<file path="src/rtl/rvc_asap_pkg.sv">
// Shared constants and register-file types for the rvc_asap control-register block.
package rvc_asap_pkg;

    localparam logic [3:0]  CR_REGION     = 4'h7;
    localparam int unsigned CR_MAX_SEG7   = 16;
    localparam int unsigned CR_FIELD_W    = 32;

    localparam logic [11:0] CR_SEG7_BASE  = 12'h000;
    localparam logic [11:0] CR_LED        = 12'h040;
    localparam logic [11:0] CR_BTN_STATE  = 12'h044;
    localparam logic [11:0] CR_BTN_EVENT  = 12'h048;
    localparam logic [11:0] CR_BTN_IRQ_EN = 12'h04C;
    localparam logic [11:0] CR_SWITCH     = 12'h050;
    localparam logic [11:0] CR_CURSOR_H   = 12'h054;
    localparam logic [11:0] CR_CURSOR_V   = 12'h058;

    // Fields are sized for the largest configuration; the top masks them down to the real width.
    typedef struct packed {
        logic [CR_MAX_SEG7-1:0][7:0] seg7;
        logic [CR_FIELD_W-1:0]       led;
        logic [CR_FIELD_W-1:0]       btn_irq_en;
        logic [CR_FIELD_W-1:0]       cursor_h;
        logic [CR_FIELD_W-1:0]       cursor_v;
    } t_cr_rw;

    typedef struct packed {
        logic [CR_FIELD_W-1:0] btn_state;
        logic [CR_FIELD_W-1:0] sw;
    } t_cr_ro;

    localparam t_cr_rw CR_RW_RST = t_cr_rw'({{CR_MAX_SEG7{8'hFF}}, {(4*CR_FIELD_W){1'b0}}});

    function automatic logic [31:0] cr_byte_mask(input logic [3:0] be);
        for (int i = 0; i < 4; i++) cr_byte_mask[8*i +: 8] = {8{be[i]}};
    endfunction

    function automatic logic [31:0] cr_field_mask(input int unsigned width);
        cr_field_mask = (width >= 32) ? '1 : ((32'd1 << width) - 32'd1);
    endfunction

    function automatic logic [31:0] cr_merge(input logic [31:0] old_v, input logic [31:0] new_v,
                                             input logic [3:0] be, input int unsigned width);
        logic [31:0] m;
        m = cr_byte_mask(be);
        cr_merge = ((new_v & m) | (old_v & ~m)) & cr_field_mask(width);
    endfunction

endpackage

</file>
<file path="src/rtl/rvc_asap_cr_ctrl_if.sv">
// Data-memory side bus between the rvc_asap core and the control-register block.
interface rvc_asap_cr_ctrl_if;
    logic [15:0] CrAddr;
    logic        CrWrEn;
    logic        CrRdEn;
    logic [3:0]  CrByteEn;
    logic [31:0] CrWrData;
    logic [31:0] CrRdData;

    modport master (output CrAddr, CrWrEn, CrRdEn, CrByteEn, CrWrData, input CrRdData);
    modport slave  (input CrAddr, CrWrEn, CrRdEn, CrByteEn, CrWrData, output CrRdData);
endinterface

</file>
<file path="src/rtl/rvc_asap_debounce.sv">
// Per-button 2-flop synchroniser plus debounced state and rise pulse.
// RVC_ASAP_CR_DEBOUNCE_EN selects the stability counter; otherwise the state is one flop behind the synchroniser.
module rvc_asap_debounce #(
    parameter int DB_CNT_W = 16,
    parameter int DB_CYC   = 50000
) (
    input  logic Clock,
    input  logic RstN,
    input  logic raw,
    output logic state,
    output logic rise
);
    logic sync1, sync2;

    // NOTE: sequential state uses non-blocking assignments so every flop samples pre-edge values.
    always_ff @(posedge Clock or negedge RstN) begin
        if (!RstN) begin
            sync1 <= 1'b0;
            sync2 <= 1'b0;
        end else begin
            sync1 <= raw;
            sync2 <= sync1;
        end
    end

`ifdef RVC_ASAP_CR_DEBOUNCE_EN
    logic [DB_CNT_W-1:0] cnt;
    logic                accept;

    assign accept = (sync2 != state) && (cnt == DB_CNT_W'(DB_CYC - 1));
    assign rise   = accept & sync2;

    always_ff @(posedge Clock or negedge RstN) begin
        if (!RstN) begin
            cnt   <= '0;
            state <= 1'b0;
        end else begin
            if (sync2 == state || accept) cnt <= '0;
            else                          cnt <= cnt + DB_CNT_W'(1);
            if (accept) state <= sync2;
        end
    end
`else
    localparam int unused_db_cfg = DB_CYC + DB_CNT_W;

    assign rise = sync2 & ~state;

    always_ff @(posedge Clock or negedge RstN) begin
        if (!RstN) state <= 1'b0;
        else       state <= sync2;
    end
`endif

endmodule

</file>
<file path="src/rtl/rvc_asap_cr_ctrl.sv">
// Parametrised control-register block: 7-seg, LED, cursor, button and switch registers at 0x7000.
// RVC_ASAP_CR_DEBOUNCE_EN enables the per-button debounce counters.
module rvc_asap_cr_ctrl
    import rvc_asap_pkg::*;
#(
    parameter int NUM_SEG7 = 6,
    parameter int LED_W    = 10,
    parameter int NUM_BTN  = 2,
    parameter int SW_W     = 10,
    parameter int DB_CNT_W = 16,
    parameter int DB_CYC   = 50000
) (
    input  logic                  Clock,
    input  logic                  RstN,
    rvc_asap_cr_ctrl_if.slave     cr,
    output logic [NUM_SEG7*8-1:0] Seg7,
    output logic [LED_W-1:0]      Led,
    output logic [31:0]           CursorH,
    output logic [31:0]           CursorV,
    input  logic [NUM_BTN-1:0]    ButtonIn,
    input  logic [SW_W-1:0]       SwitchIn,
    output logic                  BtnIrq
);
    t_cr_rw             cr_rw, rw_next;
    t_cr_ro             cr_ro;
    logic [NUM_BTN-1:0] btn_state, btn_rise, btn_event, ev_clr;
    logic [SW_W-1:0]    sw_s1, sw_s2;
    logic [31:0]        rd_val;
    logic [11:0]        offset;
    logic [3:0]         seg7_idx;
    logic               in_region, seg7_hit, unused_addr_lsb;

    assign in_region       = (cr.CrAddr[15:12] == CR_REGION);
    assign offset          = {cr.CrAddr[11:2], 2'b00};
    assign seg7_idx        = offset[5:2];
    assign seg7_hit        = (offset[11:6] == CR_SEG7_BASE[11:6]) && (int'(seg7_idx) < NUM_SEG7);
    assign unused_addr_lsb = ^cr.CrAddr[1:0];

    for (genvar b = 0; b < NUM_BTN; b++) begin : g_btn
        rvc_asap_debounce #(.DB_CNT_W(DB_CNT_W), .DB_CYC(DB_CYC)) u_db (
            .Clock (Clock),
            .RstN  (RstN),
            .raw   (ButtonIn[b]),
            .state (btn_state[b]),
            .rise  (btn_rise[b])
        );
    end

    // NOTE: every variable written here gets a default first so no latch is inferred.
    always_comb begin
        rw_next = cr_rw;
        ev_clr  = '0;
        if (cr.CrWrEn && in_region) begin
            if (seg7_hit) begin
                rw_next.seg7[seg7_idx] = 8'(cr_merge(32'(cr_rw.seg7[seg7_idx]), cr.CrWrData, cr.CrByteEn, 8));
            end else begin
                case (offset)
                    CR_LED:        rw_next.led        = cr_merge(cr_rw.led, cr.CrWrData, cr.CrByteEn, LED_W);
                    CR_BTN_IRQ_EN: rw_next.btn_irq_en = cr_merge(cr_rw.btn_irq_en, cr.CrWrData, cr.CrByteEn, NUM_BTN);
                    CR_CURSOR_H:   rw_next.cursor_h   = cr_merge(cr_rw.cursor_h, cr.CrWrData, cr.CrByteEn, 32);
                    CR_CURSOR_V:   rw_next.cursor_v   = cr_merge(cr_rw.cursor_v, cr.CrWrData, cr.CrByteEn, 32);
                    CR_BTN_EVENT:  ev_clr = NUM_BTN'(cr.CrWrData & cr_byte_mask(cr.CrByteEn));
                    default: ;
                endcase
            end
        end
    end

    always_comb begin
        cr_ro                        = '0;
        cr_ro.btn_state[NUM_BTN-1:0] = btn_state;
        cr_ro.sw[SW_W-1:0]           = sw_s2;
    end

    // Read mux sees pre-write state, so a same-cycle read/write returns the old value.
    always_comb begin
        rd_val = '0;
        if (in_region) begin
            if (seg7_hit) begin
                rd_val = 32'(cr_rw.seg7[seg7_idx]);
            end else begin
                case (offset)
                    CR_LED:        rd_val = cr_rw.led;
                    CR_BTN_STATE:  rd_val = cr_ro.btn_state;
                    CR_BTN_EVENT:  rd_val = 32'(btn_event);
                    CR_BTN_IRQ_EN: rd_val = cr_rw.btn_irq_en;
                    CR_SWITCH:     rd_val = cr_ro.sw;
                    CR_CURSOR_H:   rd_val = cr_rw.cursor_h;
                    CR_CURSOR_V:   rd_val = cr_rw.cursor_v;
                    default:       rd_val = '0;
                endcase
            end
        end
    end

    // NOTE: this is a handful of discrete registers, not a RAM, so all of it takes the reset values.
    always_ff @(posedge Clock or negedge RstN) begin
        if (!RstN) begin
            cr_rw       <= CR_RW_RST;
            btn_event   <= '0;
            BtnIrq      <= 1'b0;
            sw_s1       <= '0;
            sw_s2       <= '0;
            cr.CrRdData <= '0;
        end else begin
            cr_rw     <= rw_next;
            btn_event <= (btn_event & ~ev_clr) | btn_rise;
            BtnIrq    <= |(btn_event & cr_rw.btn_irq_en[NUM_BTN-1:0]);
            sw_s1     <= SwitchIn;
            sw_s2     <= sw_s1;
            if (cr.CrRdEn) cr.CrRdData <= rd_val;
        end
    end

    for (genvar i = 0; i < NUM_SEG7; i++) begin : g_seg7
        assign Seg7[8*i +: 8] = cr_rw.seg7[i];
    end

    assign Led     = cr_rw.led[LED_W-1:0];
    assign CursorH = cr_rw.cursor_h;
    assign CursorV = cr_rw.cursor_v;

endmodule

</file>
<file path="src/flat_wrapper.sv">
// flat-port wrapper written by rule: the top's interface ports become plain ports
module rvc_asap_cr_ctrl_flat import rvc_asap_pkg::*;
#(
    parameter int NUM_SEG7 = 6,
    parameter int LED_W    = 10,
    parameter int NUM_BTN  = 2,
    parameter int SW_W     = 10,
    parameter int DB_CNT_W = 16,
    parameter int DB_CYC   = 50000
)
  (Clock, RstN, Seg7, Led, CursorH, CursorV, ButtonIn, SwitchIn, BtnIrq, cr_CrAddr, cr_CrWrEn, cr_CrRdEn, cr_CrByteEn, cr_CrWrData, cr_CrRdData);
  rvc_asap_cr_ctrl_if cr_i ();
  input  logic Clock;
  input  logic RstN;
  output logic [NUM_SEG7*8-1:0] Seg7;
  output logic [LED_W-1:0] Led;
  output logic [31:0] CursorH;
  output logic [31:0] CursorV;
  input  logic [NUM_BTN-1:0] ButtonIn;
  input  logic [SW_W-1:0] SwitchIn;
  output logic BtnIrq;
  input wire logic [$bits(cr_i.CrAddr)-1:0] cr_CrAddr;
  input wire logic [$bits(cr_i.CrWrEn)-1:0] cr_CrWrEn;
  input wire logic [$bits(cr_i.CrRdEn)-1:0] cr_CrRdEn;
  input wire logic [$bits(cr_i.CrByteEn)-1:0] cr_CrByteEn;
  input wire logic [$bits(cr_i.CrWrData)-1:0] cr_CrWrData;
  output wire logic [$bits(cr_i.CrRdData)-1:0] cr_CrRdData;
  assign cr_i.CrAddr = cr_CrAddr;
  assign cr_i.CrWrEn = cr_CrWrEn;
  assign cr_i.CrRdEn = cr_CrRdEn;
  assign cr_i.CrByteEn = cr_CrByteEn;
  assign cr_i.CrWrData = cr_CrWrData;
  assign cr_CrRdData = cr_i.CrRdData;
  rvc_asap_cr_ctrl #(.NUM_SEG7(NUM_SEG7), .LED_W(LED_W), .NUM_BTN(NUM_BTN), .SW_W(SW_W), .DB_CNT_W(DB_CNT_W), .DB_CYC(DB_CYC)) u_core (.Clock(Clock), .RstN(RstN), .cr(cr_i), .Seg7(Seg7), .Led(Led), .CursorH(CursorH), .CursorV(CursorV), .ButtonIn(ButtonIn), .SwitchIn(SwitchIn), .BtnIrq(BtnIrq));
endmodule
</file>
<file path="config.mk">
export PLATFORM = asap7
export DESIGN_NAME = rvc_asap_cr_ctrl_flat
export DESIGN_NICKNAME = d
export VERILOG_FILES = /design/src/rtl/rvc_asap_pkg.sv /design/src/rtl/rvc_asap_cr_ctrl_if.sv /design/src/rtl/rvc_asap_debounce.sv /design/src/rtl/rvc_asap_cr_ctrl.sv /design/src/flat_wrapper.sv
export SDC_FILE = /design/constraint.sdc
export NUM_CORES = 1
export LEC_CHECK = 0
export ABC_AREA = 1
export BUFFER_PORTS_ARGS = -buffer_cell BUFx4_ASAP7_75t_R
export CORE_MARGIN = 0.5
export CORE_UTILIZATION = 44
export CORNER = BC
export CTS_CLUSTER_SIZE = 10
export DETAILED_ROUTE_END_ITERATION = 10
export PLACE_DENSITY = 0.66
export SLEW_MARGIN = 25
export SYNTH_ARGS = -nofsm -noshare
export SYNTH_HDL_FRONTEND = slang
export SYNTH_HIERARCHICAL = 1
export SYNTH_MINIMUM_KEEP_SIZE = 0
export SYNTH_SLANG_ARGS = --single-unit
</file>
<file path="constraint.sdc">
# times in ps, capacitances in fF
create_clock -name Clock -period 550 [get_ports Clock]
set_input_delay 55 -clock Clock [delete_from_list [all_inputs] [get_ports Clock]]
set_output_delay 55 -clock Clock [all_outputs]
set_load 0.5 [all_outputs]
</file>
---- After elaboration in Yosys (flattened, before gate mapping) ----
Index checks and enable logic that the tools add are counted.
storage, ports and cells
  bits in registers ....................... 265
  bits in latches ......................... 0
  RAM bits ................................ 0
  memory bits (read-only) ................. 0
  input bits .............................. 68
  output and inout port bits .............. 155
  logic and storage cells ................. 84
  memories ................................ 0
operators by class
  add/subtract/negate cells ............... 0
  multiply operators ...................... 0
  div/mod/pow operators ................... 0
  $lt $le $gt $ge ......................... 3
  equal/unequal tests ..................... 8
  shifts and indexed selects .............. 0
  multiplexer cells ....................... 11
  bitwise gates (word level) .............. 21
  reductions and logical operators ........ 10
operator list
  operator             count
  $pmux 32 s7          1
  $bwmux 128           1
  $and 32x32->32       3
  $eq 10x5->1 const B  7
  $mux 32              2
  $or 32x32->32        2
  $bmux 8 s4           1
  $demux 8 s4          1
  $not 32->32          1
  $mux 8               2
  $reduce_and 3->1     4
  $and 10x10->10       1
  $or 10x10->10        1
  $and 8x8->8          1
  $or 8x8->8           1
  $and 2x2->2          3
  $logic_not 6->1      1
  $mux 2               3
  $lt 4x5->1 const B   1
  $eq 4x3->1 const B   1
  $ge 4x1->1 const B   1
  $lt 4x3->1 const B   1
  $or 2x2->2           2
  $logic_and 1x1->1    3
  other kinds (5)      8

---- Longest topological paths before layout ----
Gate-level depths: netlist of run 1.
  depth in word-level cells ............... 7
  mapped depth ............................ 12

---- Hierarchy ----
Netlist of run 1, hierarchy kept.
modules (own cells, without submodules)
  module             instances  cells each  area each (um^2)  seq. area each (um^2)
  rvc_asap_cr_ctrl   1          1106        157.843           67.855
  rvc_asap_debounce  2          8           1.502             1.137

---- Worst setup path before layout of run 1 ----
No wires, ideal clock.
  path kind ............................... input -> register
  start point ............................. input cr_CrAddr[10]
  end point ............................... register u_core.cr_rw, in the netlist u_core/CursorV[16]
  data arrival time ....................... 227.0 ps
  data required time ...................... 535.1 ps
  path slack .............................. 308.1 ps
  stages .................................. 12
  path through ............................ NOR2x2 > NAND2x2 > NOR2x2 > NAND2x2 > NAND2x2 > NOR2x2 > NAND2x2 > INVx3 > BUFx6f > BUFx12f > NAND3x2 > NAND2x2
between the ends
  cells in the longest elaborated chain, start to end .. 4
RTL lines
  element                         line                     RTL
  from (decl)                     flat_wrapper.sv:22       input wire logic [$bits(cr_i.CrAddr)-1:0] cr_CrAddr;
  $logic_not 6->1                 rvc_asap_cr_ctrl.sv:36   assign seg7_hit = (offset[11:6] == CR_SEG7_BASE[11:6]) && (int'(seg7_idx) < NUM_SEG7);
  $logic_and 1x1->1               rvc_asap_cr_ctrl.sv:36
  $not 1->1 (no line)             -
  $reduce_and 3->1 (no line) (*)  -
  to (signal assigned)            rvc_asap_cr_ctrl.sv:106  cr_rw <= rw_next;
  to (decl)                       rvc_asap_cr_ctrl.sv:24   t_cr_rw cr_rw, rw_next;
Every way passes the cells marked *; elsewhere a longest branch is shown, timed or not.
A chain may end at the register's enable or synchronous reset.

---- Final worst setup path of run 1 ----
  start point ............................. input cr_CrAddr[3]
  end point ............................... register u_core.cr_rw, in the netlist u_core/CursorV[19]
between the ends
  cells in the longest elaborated chain, start to end .. 4
RTL lines
  element                         line
  $lt 4x3->1                      rvc_asap_cr_ctrl.sv:36
  $logic_and 1x1->1               rvc_asap_cr_ctrl.sv:36
  $not 1->1 (no line)             -
  $reduce_and 3->1 (no line) (*)  -
Marked as above.

==> results of run 1 <==
==> worst reg2reg max path, stage delays in order (launching register included) <==
cell	delay [ps]
DFFASRHQNx1_ASAP7_75t_R	39
INVx1_ASAP7_75t_R	16
AOI221x1_ASAP7_75t_R	27
AOI22x1_ASAP7_75t_R	27
AOI21x1_ASAP7_75t_R	29
OAI21x1_ASAP7_75t_R	18
==> layout by cell type, fill, tap and decap left out, drive strengths merged <==
cell / n
INV: 211
AO22: 13
AOI21: 26
OAI21: 88
NOR2: 57
BUF: 264
NAND3: 62
NAND2: 125
AO21: 62
AND4: 3
AOI221: 6
AOI22: 33
OR5: 3
OA21: 9
NOR3: 6
AND3: 7
AND2: 15
TIEHI: 185
OAI22: 37
AOI211: 1
DFFASRHQN: 185
==> through the flow <==
step | area [um2] | util | setup slack, ps | power (W) | cells
5_1_grt | 188 | 0.523 | 221 | 0.000933 | 1538
6_report | 188 | 0.523 | 229 | 0.000907 | 1538
3_3_place_gp | 182 | 0.505 | 184 | 0.000476 | 1492
3_5_place_dp | 182 | 0.505 | 181 | 0.000476 | 1492
4_1_cts | 188 | 0.522 | 246 | 0.000913 | 1536
2_1_floorplan | 169 | - | 308 | 0.000435 | 1304
==> state kept, by name (all words and copies together), names as in the netlist <==
register                 flops
u_core/Seg7                 48
u_core/CursorH              32
u_core/CursorV              32
u_core/cr.CrRdData          32
u_core/Led                  10
u_core/sw_s1                10
u_core/sw_s2                10
u_core/btn_event             2
u_core/cr_rw                 2
u_core/g_btn.u_db/state      2
u_core/g_btn.u_db/sync1      2
u_core/g_btn.u_db/sync2      2
u_core/BtnIrq                1
==> per-layer routing <==
layer / GRT usage / vias up / part of all wire
M1: - / 3777 / -
M2: 0.256 / 5913 / 0.40
M3: 0.198 / 688 / 0.48
M4: 0.0282 / 142 / 0.086
M5: 0.0299 / 0 / 0.037
M6: 0 / 0 / 0
M7: 0 / - / 0
==> worst paths after layout <==
kind / cells past startpoint / end / slack (ps)
setup / recovery: 12 / u_core/CursorV[19] / 229
hold / removal: 2 / u_core/sw_s1[3] / 5
setup reg to reg: 5 / u_core/Seg7[3] / 377
hold reg to reg: 1 / u_core/sw_s2[5] / 28
max in group asynchronous: 4 / u_core/Seg7[8] / 375
min in group asynchronous: 2 / u_core/g_btn[0].u_db/sync1 / 10
==> logic make-up after synthesis <==
family	count (synthesis)	share of synthesized area
other	3	0.000816
buffers and inverters	381	0.145
AO/OA/AOI/OAI	275	0.205
flip-flops	185	0.436
AND/OR/NAND/NOR	278	0.214
==> report_power, final <==
| group | leakage (nW) | switching [W] | total (W) | internal [W] |
|---|---|---|---|---|
| Sequential | 21.4 | 0.00000221 | 0.000370 | 0.000367 |
| Clock | 4.87 | 0.000194 | 0.000436 | 0.000242 |
| Combinational | 89.6 | 0.0000732 | 0.000101 | 0.0000277 |
==> layout make-up <==
type / count / area, um2 / share of cell area
tie: 185 / 8.09 / 0.0430
tap: 140 / 4.08 / 0.0217
clock inverter: 8 / 0.685 / 0.00364
clock buffer: 24 / 4.62 / 0.0245
inverter: 203 / 9.08 / 0.0482
multi-input combinational: 553 / 67.3 / 0.357
sequential: 185 / 70.1 / 0.372
timing repair buffer: 240 / 24.4 / 0.129
==> what timing repair did <==
action / 4_1_cts / 5_1_grt
hold buffers: 12 / 1
endpoints found under the hold margin: 12 / 10
endpoints found under the setup margin: 0 / 0
setup buffers: 0 / 0
==> reports/results.txt, run 1 <==
Timing would allow up to 3.12 GHz. For this run, the post-layout net count is 1453. Routability-driven placement congestion ratio: 0.581.

The number of input and output port buffers inserted came out at 220. The fraction of the cycle the final worst path needs was 0.583. The width of the die was 20.1 um. Setup violations remaining at the end of the flow were counted as 0. In this run the most critical hold path is launched from SwitchIn[3]. The logs give 198 for the iteration-0 DRC count of the detailed router and 9702 for the number of global-route vias before repair. After detailed routing, the number of remaining DRC violations is 0. The fraction of the yosys area taken by sequential cells is 0.436.

Summed over all nets, the half-perimeter wirelength after detailed placement is 2510 um. The fraction of registers with async set/reset works out to 1.00. Among cell families on the critical path, the largest total delay comes from simple AND/OR/NAND/NOR gates. The clock net in this run drives a total of 185 sinks. The number of cells produced by synthesis was 1122; the worst hold margin was 4.61 ps.

In the final timing run, aggregate negative setup slack is 0 ps. Entering global routing, the biggest net connects 84 pins. Setup repair after global routing left no endpoint under its margin.

TritonCTS built the clock tree. Area of the mapped netlist: 161 um2. The worst min-delay path category is primary input to flop. The H-tree was split into 4 levels. The maximum cell stage delay along the critical path was 37 ps. The tools report the reg-to-reg critical path startpoint as u_core/Seg7[11].

Between clock sinks in the finished design, the worst skew comes to 4.76 ps. The remaining global-route overflow was 0. The floorplan step defined a core boundary enclosing 360 um2. The share of post-route cells with drive strength above 1 is 0.259. The number of detailed-route iterations in the first pass came out at 4. For the pin with the worst max-slew slack, the measured transition is 265 ps. Max-cap violation count: 0. By instance count, the leading cell after synthesis is INVx1_ASAP7_75t_R. For the count of final max-slew check failures, the log shows 0. In this run the mean area of a mapped cell was 0.143 um2. The global-route usage over all layers was 0.104; the number of gates given a new drive strength after cts was 0.

Relative to the synthesized area, the layout overhead comes to 17.1%. In this run the worst setup path begins at cr_CrAddr[3]. The tools report the clock latency on the worst-skew pair as 65 ps.

The average wire per cell in the routed design came out at 2.21 um. For the initial standard-cell utilization of the core, the log shows 0.446. The critical path goes through BUFx4, INVx2, NOR2x1, INVx1, NOR2x1, NAND2x2, INVx4, NAND2x2, INVx3, BUFx6f, AO21x1, NAND2x2. The first global-routing pass estimated 5260 um of wire. The top cell type's share of synthesized area is 0.436, and the arrival time at the worst endpoint is 367 ps. In this run, synthesis produced a sequential element count of 185.

In this run, CTS created clock tree buffers numbering 17. Worst slew margin relative to its limit: 0.171. The run finished with clean final reports. The logs give 293 um for the sum of M4 wire segment lengths after detailed routing and 0 for the antenna diode instance count. The highest net fanout along the worst path is 32.

For this design, the slowest cell found on the critical path is AO21x1_ASAP7_75t_R. In this run the deepest clock path goes through 2 buffers. The critical path is of the primary input to flop type. In the post-synthesis netlist, the biggest area contributors are DFFASRHQNx1_ASAP7_75t_R 44%, BUFx2_ASAP7_75t_R 7.2%, OAI21x1_ASAP7_75t_R 6.4%. The routed layout has 10500 vias. The worst setup path is launched from a primary input. The run gives 1886 as the layout filler cell count.

After detailed routing, the total wire length is 3400 um. For this run, the leading register cell type out of synthesis is DFFASRHQNx1_ASAP7_75t_R. The total power divided by cell area was 4810 nW/um2. The worst setup path is captured at a flop. The tools report the M3 wire length as 1630 um.

The netlist uses 32 different library cells. The clock root buffer was BUFx4_ASAP7_75t_R. During I/O placement, the number of pins put on the boundary was 223.

Data on the critical path is required at its endpoint by 597 ps. The count of nets left with antenna violations once routing finished came out at 0. For the count of final hold-check violations, the log shows 0. The commonest cells after synthesis are 196 x INVx1_ASAP7_75t_R, 185 x DFFASRHQNx1_ASAP7_75t_R, 159 x BUFx2_ASAP7_75t_R, 97 x NAND2x1_ASAP7_75t_R, 88 x OAI21x1_ASAP7_75t_R. For the die footprint, the log shows 405 um2.

The largest area contributor in the synthesized netlist is DFFASRHQNx1_ASAP7_75t_R. The dominant cell type by count on the critical path was NAND2x2_ASAP7_75t_R. The ratio of routed vias to standard cells works out to 6.84.

VDD sags by at most 2510 uV. For the count of warnings emitted by yosys, the log shows 35. The leakage power summed over all cells is 116 nW, and the overall die height is 20.1 um. The detailed-routing wirelength on M2 is 1350 um, and the row count is 70. The number of buffers and inverters on the critical path is 6. Subtracting the final worst setup slack from the clock period gives 321 ps.

Clock-pin slew was measured on the worst setup and hold paths at 16 ps.
Power figures use the tool's default switching activity.
==> run 2: changes to the inputs <==
==> constraint.sdc (replaced) <==
# times in ps, capacitances in fF
create_clock -name Clock -period 300 [get_ports Clock]
set_input_delay 30 -clock Clock [delete_from_list [all_inputs] [get_ports Clock]]
set_output_delay 30 -clock Clock [all_outputs]
set_load 0.5 [all_outputs]
==> reports/results.txt, run 2 (synthesis results as in run 1) <==
The boundary pin count was 223 (unchanged). The worst hold path belongs to the class primary input to flop. The power spent charging and discharging nets is 0.000485 W (+80%). The logs give 4 (unchanged) for the number of detailed-route iterations in the first pass and 360 um2 (unchanged) for the standard cell core area. The tools report the combinational group share of total power as 0.130 (+0.019). The tools report the internal cell power as 0.00115 W (+81%). The first-pass GRT wire length came out at 5400 um (+2.5%).

The time the worst path needs with I/O delays and setup came out at 217 ps. The number of cells in the finished layout apart from fillers was 1648 (+7.2%); the combined buffer and inverter count along the critical path was 3 (-3). The kind of cell adding the most delay to the critical path is simple AND/OR/NAND/NOR gates. Leakage power summed over all cells: 122 nW (+4.9%). Iteration-0 DRC count of the detailed router: 232 (+17%).

The tools report the row count as 70 (unchanged). The width of the die is 20.1 um (unchanged). The run gives 0.654 (+0.483) as the worst slew margin relative to its limit.

Counting stages on the worst path, the most repeated cell is NAND2x2_ASAP7_75t_R. Cell at the slowest stage of the critical path: BUFx3_ASAP7_75t_R. Count of final max-slew check failures: 0 (unchanged).

The run gives 0 ps (unchanged) as the total negative setup slack. The count of final hold-check violations came out at 0 (unchanged). The run gives 0.204 (+0.00656) as the M3 track demand over resource.

Number of input and output port buffers inserted: 220 (unchanged). The run gives 3470 um (+2.1%) as the total routed wirelength. The flow ran to the end, and the final reports show no timing, DRC or antenna violations.

The detailed placement HPWL came out at 2600 um (+3.5%). The clock latency on the worst-skew pair came out at 64 ps (about the same). The critical path goes through BUFx4, NOR2x2, NAND2x2, NOR2x2, NAND2x2, NAND2x2, NOR2x2, NAND2x2, INVx3, BUFx3, AO21x1, NAND2x2.

The average wire per cell in the routed design works out to 2.11 um (-4.7%). The run gives 0 (unchanged) as the number of routed nets with antenna violations. The tools report the final design utilization as 0.545 (+0.0222).

TritonCTS built the clock tree. The initial standard-cell utilization of the core was 0.446 (unchanged); the instance area at placement was 184 um2 (+1.1%). The share of post-route cells with drive strength above 1 is 0.313 (+0.0541).

The sort of element at the start of the critical path was a primary input. For the final design area excluding fillers, the log shows 196 um2 (+4.2%). The total power divided by cell area was 8350 nW/um2 (+74%). The tools report the final worst-path setup slack as 82.8 ps (-146 ps). Clock tree synthesis selected as its root buffer the cell BUFx4_ASAP7_75t_R. Total DRC errors in the routed layout: 0 (unchanged). The part of the total power dissipated in sequential elements came out at 0.413 (+0.005).

The setup skew after layout was 4.40 ps (-0.358 ps); the maximum cell stage delay along the critical path was 32 ps (-5 ps). The slew at the pin closest to its max-slew limit was 111 ps (-155 ps); the number of CTS-inserted buffers was 17 (unchanged). Clock net sink count: 185 (unchanged). For the M4 global-route usage, the log shows 0.0285 (+0.000288). Leaving out fill and tap cells, the most frequent cell in the layout is BUFx4_ASAP7_75t_R. The highest net fanout along the worst path was 15 (-53%); the max-cap violation count was 0 (unchanged).

The tools report the number of buffers inserted for hold repair after clock tree synthesis as 100 (+88). The library cells used most frequently in the layout, excluding fill and tap cells, are 221 x BUFx4_ASAP7_75t_R, 196 x INVx1_ASAP7_75t_R, 185 x DFFASRHQNx1_ASAP7_75t_R, 185 x TIEHIx1_ASAP7_75t_R, 112 x BUFx2_ASAP7_75t_R. Maximum number of pins on one net before global-route repair: 67 (-20%). The clock-pin transition on the worst setup and hold timing paths was 12 ps (-3 ps); the largest vdd supply drop was 3910 uV (+56%).

The deepest level of the CTS H-tree came out at 4 (unchanged). For the antenna diode instance count, the log shows 0 (unchanged). The ratio of routed vias to standard cells was 6.68 (-2.3%); the number of gates given a new drive strength after cts was 0 (unchanged).

The overall via count from detail_route was 11000 (+4.7%). The arrival time at the worst endpoint was 262 ps (-105 ps); the fraction of the cycle the final worst path needs was 0.724. The switching portion of total power is 0.296 (-0.00174), and the routability-driven placement congestion ratio is 0.592 (+1.8%). The overall die height came out at 20.1 um (unchanged). M2 track demand over resource: 0.259 (+0.00351).

The critical path class was primary input to flop. The logs give 10100 (+4.4%) for the number of global-route vias before repair and 1511 (+1.3%) for the number of placed instances, taps included. For the pre-CTS worst setup slack, the log shows 27.7 ps (-154 ps). The endpoint required time on the critical path came out at 345 ps (-252 ps).

The tools report the global-route usage over all layers as 0.106 (+0.00214). For the setup slack on the worst flop-to-flop path, the log shows 133 ps (-244 ps). From synthesis to final layout, the design area changed by 22.1%. Number of nets in the final layout: 1564 (+7.6%). The number of flip-flops under the largest register name is 48 (unchanged), and the final number of setup-violating endpoints is 0 (unchanged).

The number of buffers on the longest clock path is 2 (unchanged), and the remaining global-route overflow is 0 (unchanged). The achievable clock frequency was 4.61 GHz. The worst setup path is captured at a flop. The number of buffers inserted to repair setup after CTS is 0 (unchanged), and the clock share of power is 0.457 (-0.024). Setup repair after global routing left no endpoint under its margin. For the die footprint, the log shows 405 um2 (unchanged). M2 is the most crowded layer.
## run 2: cell types whose count changed in the layout (fill, tap and decap cells not counted)
cell	delta
BUFx6f_ASAP7_75t_R	+5
BUFx2_ASAP7_75t_R	+97
INVx4_ASAP7_75t_R	-2
INVx3_ASAP7_75t_R	-1
BUFx3_ASAP7_75t_R	+14
BUFx16f_ASAP7_75t_R	-1
BUFx12_ASAP7_75t_R	-2
## run 2: layout make-up
type / count / area, um2
well taps: 140 / 4.08
flip-flops and latches: 185 / 70.1
clock buffers: 26 / 4.45
clock inverters: 5 / 0.437
inverters: 203 / 9.08
tie cells: 185 / 8.09
multi-input cells: 553 / 67.3
fillers: 1900 / 164
repair buffers: 351 / 32.8
## run 2: path summary, 6_finish.rpt
check,depth (start not counted),end,from
setup reg to reg,5,u_core/Seg7[44],u_core/Seg7[20]
max in group asynchronous,3,u_core/Seg7[30],RstN
hold reg to reg,1,u_core/g_btn[0].u_db/sync2,u_core/g_btn[0].u_db/sync1
setup / recovery,12,u_core/CursorV[23],cr_CrAddr[10]
min in group asynchronous,3,u_core/BtnIrq,RstN
hold / removal,4,u_core/CursorV[15],cr_CrWrData[15]
## run 2: through the flow
stage / power, W / hold WS [ps]
3_3_place_gp: 0.000875 / 31.0
2_1_floorplan: 0.000797 / 4.21
6_report: 0.00164 / 3.80
3_5_place_dp: 0.000876 / 31.1
5_1_grt: 0.00169 / 0.112
4_1_cts: 0.00165 / 0.0873
## run 2: tightest hold or removal path: stages
cell                 delay, ps
BUFx2_ASAP7_75t_R           10
BUFx4_ASAP7_75t_R           19
NAND3x2_ASAP7_75t_R         13
NAND2x2_ASAP7_75t_R          6
## run 2: per-layer routing
layer,routed length (um),vias up
M7,0,-
M6,0,0
M5,118,0
M4,313,158
M3,1700,703
M2,1340,6153
M1,-,3999
## run 2: power groups by stage
| stage | combinational [W] | sequential, W | clock (W) |
|---|---|---|---|
| finish | 0.000214 | 0.000677 | 0.000749 |
| global route | 0.000224 | 0.000676 | 0.000786 |
| detailed placement | 0.000183 | 0.000693 | 0 |
| global placement | 0.000182 | 0.000693 | 0 |
| CTS | 0.000211 | 0.000677 | 0.000762 |
| floorplan | 0.000105 | 0.000693 | 0 |
==> run 3: changes to the inputs <==
==> constraint.sdc (replaced) <==
# times in ps, capacitances in fF
create_clock -name Clock -period 225 [get_ports Clock]
set_input_delay 22.5 -clock Clock [delete_from_list [all_inputs] [get_ports Clock]]
set_output_delay 22.5 -clock Clock [all_outputs]
set_load 0.5 [all_outputs]
==> reports/results.txt, run 3 (synthesis results as in run 1) <==
The flow ran to the end, and the final reports show no timing, DRC or antenna violations. The number of detailed-route iterations in the first pass came out at 4 (unchanged). End point of the worst hold path: u_core/Led[0]. The width of the die was 20.1 um (unchanged). The tools report the leakage power summed over all cells as 128 nW (+5.3%).

The tools report the endpoint required time on the critical path as 203 ps (-143 ps). The maximum number of pins on one net before global-route repair is 37 (-45%). In this run the worst hold path is classified as primary input to flop. M2 is the most crowded layer.

TritonCTS built the clock tree. The clock latency on the worst-skew pair came out at 65 ps (about the same). The top cell types in the final layout, fill and taps aside, are 221 x BUFx4_ASAP7_75t_R, 196 x INVx1_ASAP7_75t_R, 185 x DFFASRHQNx1_ASAP7_75t_R, 185 x TIEHIx1_ASAP7_75t_R, 124 x BUFx2_ASAP7_75t_R. Setup skew after layout: 4.64 ps (+0.242 ps). The die footprint was 405 um2 (unchanged). The cell at the slowest stage of the critical path was DFFASRHQNx1_ASAP7_75t_R. The sort of element at the start of the critical path was a flop.

The first-pass GRT wire length was 5640 um (+4.4%); the number of cells traversed by the worst register-to-register path was 5 (unchanged). The global-route usage over all layers was 0.110 (+0.00438). The number of buffers inserted to repair setup after CTS came out at 0 (unchanged).

The tools report the worst hold margin as 6.26 ps (+2.46 ps). The tools report the area of the multi-input gates as 67.3 um2 (unchanged). The run gives 0.480 (+0.023) as the clock share of power.

The detailed placement HPWL was 2690 um (+3.3%). The logs give 4 (unchanged) for the deepest level of the CTS H-tree and 11200 (+1.9%) for the overall via count from detail_route. The number of input and output port buffers inserted is 220 (unchanged). The signal on the critical path passes through INVx1, BUFx4.

The share of post-route cells with drive strength above 1 was 0.335 (+0.0220). The total DRC errors in the routed layout came out at 0 (unchanged). Row count: 70 (unchanged). The switching portion of total power came out at 0.294 (-0.00215). The cell family contributing the most delay on the critical path is flip-flops. The run gives 17 (unchanged) as the number of CTS-inserted buffers. The logs give 178 (-23%) for the iteration-0 DRC count of the detailed router and 0.000680 W (+40%) for the power spent charging and discharging nets. The combined buffer and inverter count along the critical path was 2 (-1); the standard cell core area was 360 um2 (unchanged). The number of flip-flops under the largest register name works out to 48 (unchanged). The total power divided by cell area was 11500 nW/um2 (+37%); the pre-CTS worst setup slack was 4.86 ps (-22.8 ps). The worst setup path is captured at an output pin. The final number of setup-violating endpoints was 0 (unchanged). The number of routed nets with antenna violations was 0 (unchanged).

The achievable clock frequency came out at 5.82 GHz. The run gives 149 ps (-113 ps) as the arrival time at the worst endpoint. The worst hold path depth was 5 (+1); the worst slew margin relative to its limit was 0.675 (+0.0210). The logs give 5460 uV (+40%) for the largest vdd supply drop and 10500 (+4.1%) for the number of global-route vias before repair. For the layout filler cell count, the log shows 1927 (+1.4%). The count of final hold-check violations is 0 (unchanged), and the ratio of routed vias to standard cells is 6.61 (-1.1%). The number of nets in the final layout came out at 1613 (+3.1%). The worst register-to-register path begins at u_core/Seg7[11]. The combinational group share of total power was 0.130 (about the same). The total negative setup slack is 0 ps (unchanged), and the max-cap violation count is 0 (unchanged). The slew at the pin closest to its max-slew limit was 104 ps (-6.71 ps); the fraction of the cycle the final worst path needs was 0.763. The number of gates given a new drive strength after cts came out at 0 (unchanged). The clock net sink count was 185 (unchanged); the final design area excluding fillers was 202 um2 (+2.8%). The total routed wirelength came out at 3600 um (+3.6%). The average wire per cell in the routed design was 2.12 um (+0.52%).

The internal cell power is 0.00163 W (+42%). The clock root buffer was BUFx4_ASAP7_75t_R. M2 track demand over resource: 0.266 (+0.00666).

The count of final max-slew check failures came out at 0 (unchanged). Number of buffers on the longest clock path: 2 (unchanged). The part of the total power dissipated in sequential elements is 0.389 (-0.024), and the time the worst path needs with I/O delays and setup is 172 ps. The startpoint identified for the worst hold timing path is cr_CrWrData[0]. The clock-pin transition on the worst setup and hold timing paths is 14 ps (about the same). The M4 global-route usage was 0.0306 (+0.00211); the initial standard-cell utilization of the core was 0.446 (unchanged). The sequential standard cell area came out at 70.1 um2 (unchanged). The run gives 123 (+23%) as the number of buffers inserted for hold repair after clock tree synthesis. M3 track demand over resource: 0.218 (+0.0139). The antenna diode instance count was 0 (unchanged). The signed area change from the synthesized netlist to the final layout is 25.5%, and the remaining global-route overflow is 0 (unchanged). For the routability-driven placement congestion ratio, the log shows 0.587 (-0.79%). In this run the critical register-to-register path is captured at u_core/Seg7[3].

Leaving out fill and tap cells, the most frequent cell in the layout is BUFx4_ASAP7_75t_R. Setup repair after global routing left no endpoint under its margin. The total stage count of the critical path came out at 2 (-10). The final worst-path setup slack is 53.3 ps (-29.6 ps), and the maximum cell stage delay along the critical path is 51 ps (+19 ps).

The critical path in this run is classified as flop to output pin. The boundary pin count is 223 (unchanged), and the highest net fanout along the worst path is 3 (-12). The overall die height was 20.1 um (unchanged); the setup slack on the worst flop-to-flop path was 57 ps (-77 ps). The instance area at placement came out at 187 um2 (+1.9%).
-- run 3: cell count changes in the layout (fill, tap and decap cells not counted) --
| cell | before | now |
|---|---|---|
| BUFx12_ASAP7_75t_R | 2 | 3 |
| BUFx2_ASAP7_75t_R | 112 | 124 |
| BUFx3_ASAP7_75t_R | 18 | 37 |
| BUFx6f_ASAP7_75t_R | 7 | 20 |
| BUFx8_ASAP7_75t_R | 1 | 5 |
| INVx3_ASAP7_75t_R | 3 | 1 |
| INVx4_ASAP7_75t_R | 4 | 6 |
| INVx5_ASAP7_75t_R | 2 | 3 |
-- run 3: per-layer routing --
layer  share of wire  wire [um]
M7                 0          0
M4             0.087        313
M6                 0          0
M3              0.49       1780
M2              0.39       1390
M5             0.030        109
-- run 3: power by group through the flow --
stage,combinational [W],clock (W),sequential [W]
2_1_floorplan,0.000140,0,0.000923
3_3_place_gp,0.000253,0,0.000924
3_5_place_dp,0.000254,0,0.000924
4_1_cts,0.000300,0.00112,0.000902
5_1_grt,0.000315,0.00116,0.000901
6_report,0.000301,0.00111,0.000901
-- run 3: worst max-delay path by stage --
stage	startpoint	endpoint	slack, ps
6_report	u_core/Seg7[21]	Seg7[21]	53
5_1_grt	u_core/Seg7[21]	Seg7[21]	46
4_1_cts	u_core/CursorV[1]	CursorV[1]	51
3_5_place_dp	cr_CrAddr[3]	u_core/CursorV[11]	5
3_3_place_gp	cr_CrAddr[3]	u_core/CursorV[15]	5
2_1_floorplan	cr_CrAddr[10]	u_core/CursorV[16]	16
-- run 3: through the flow --
| step | utilization | power, W | std cells |
|---|---|---|---|
| global placement | 0.520 | 0.00118 | 1543 |
| finish | 0.560 | 0.00231 | 1698 |
| CTS | 0.560 | 0.00232 | 1698 |
| global route | 0.560 | 0.00237 | 1698 |
| detailed placement | 0.520 | 0.00118 | 1543 |
| floorplan | - | 0.00106 | 1304 |
-- run 3: layout make-up --
class	count	area share
Inverter	203	0.0450
Clock inverter	6	0.00282
Tie cell	185	0.0401
Clock buffer	26	0.0248
Multi-Input combinational cell	553	0.333
Tap cell	140	0.0202
Timing Repair Buffer	400	0.186
Sequential cell	185	0.347
-- run 3: worst min-delay path, delay by kind of cell --
| family | cells | cell delay (ps) |
|---|---|---|
| buffers and inverters | 2 | 28 |
| AND/OR/NAND/NOR | 3 | 32 |
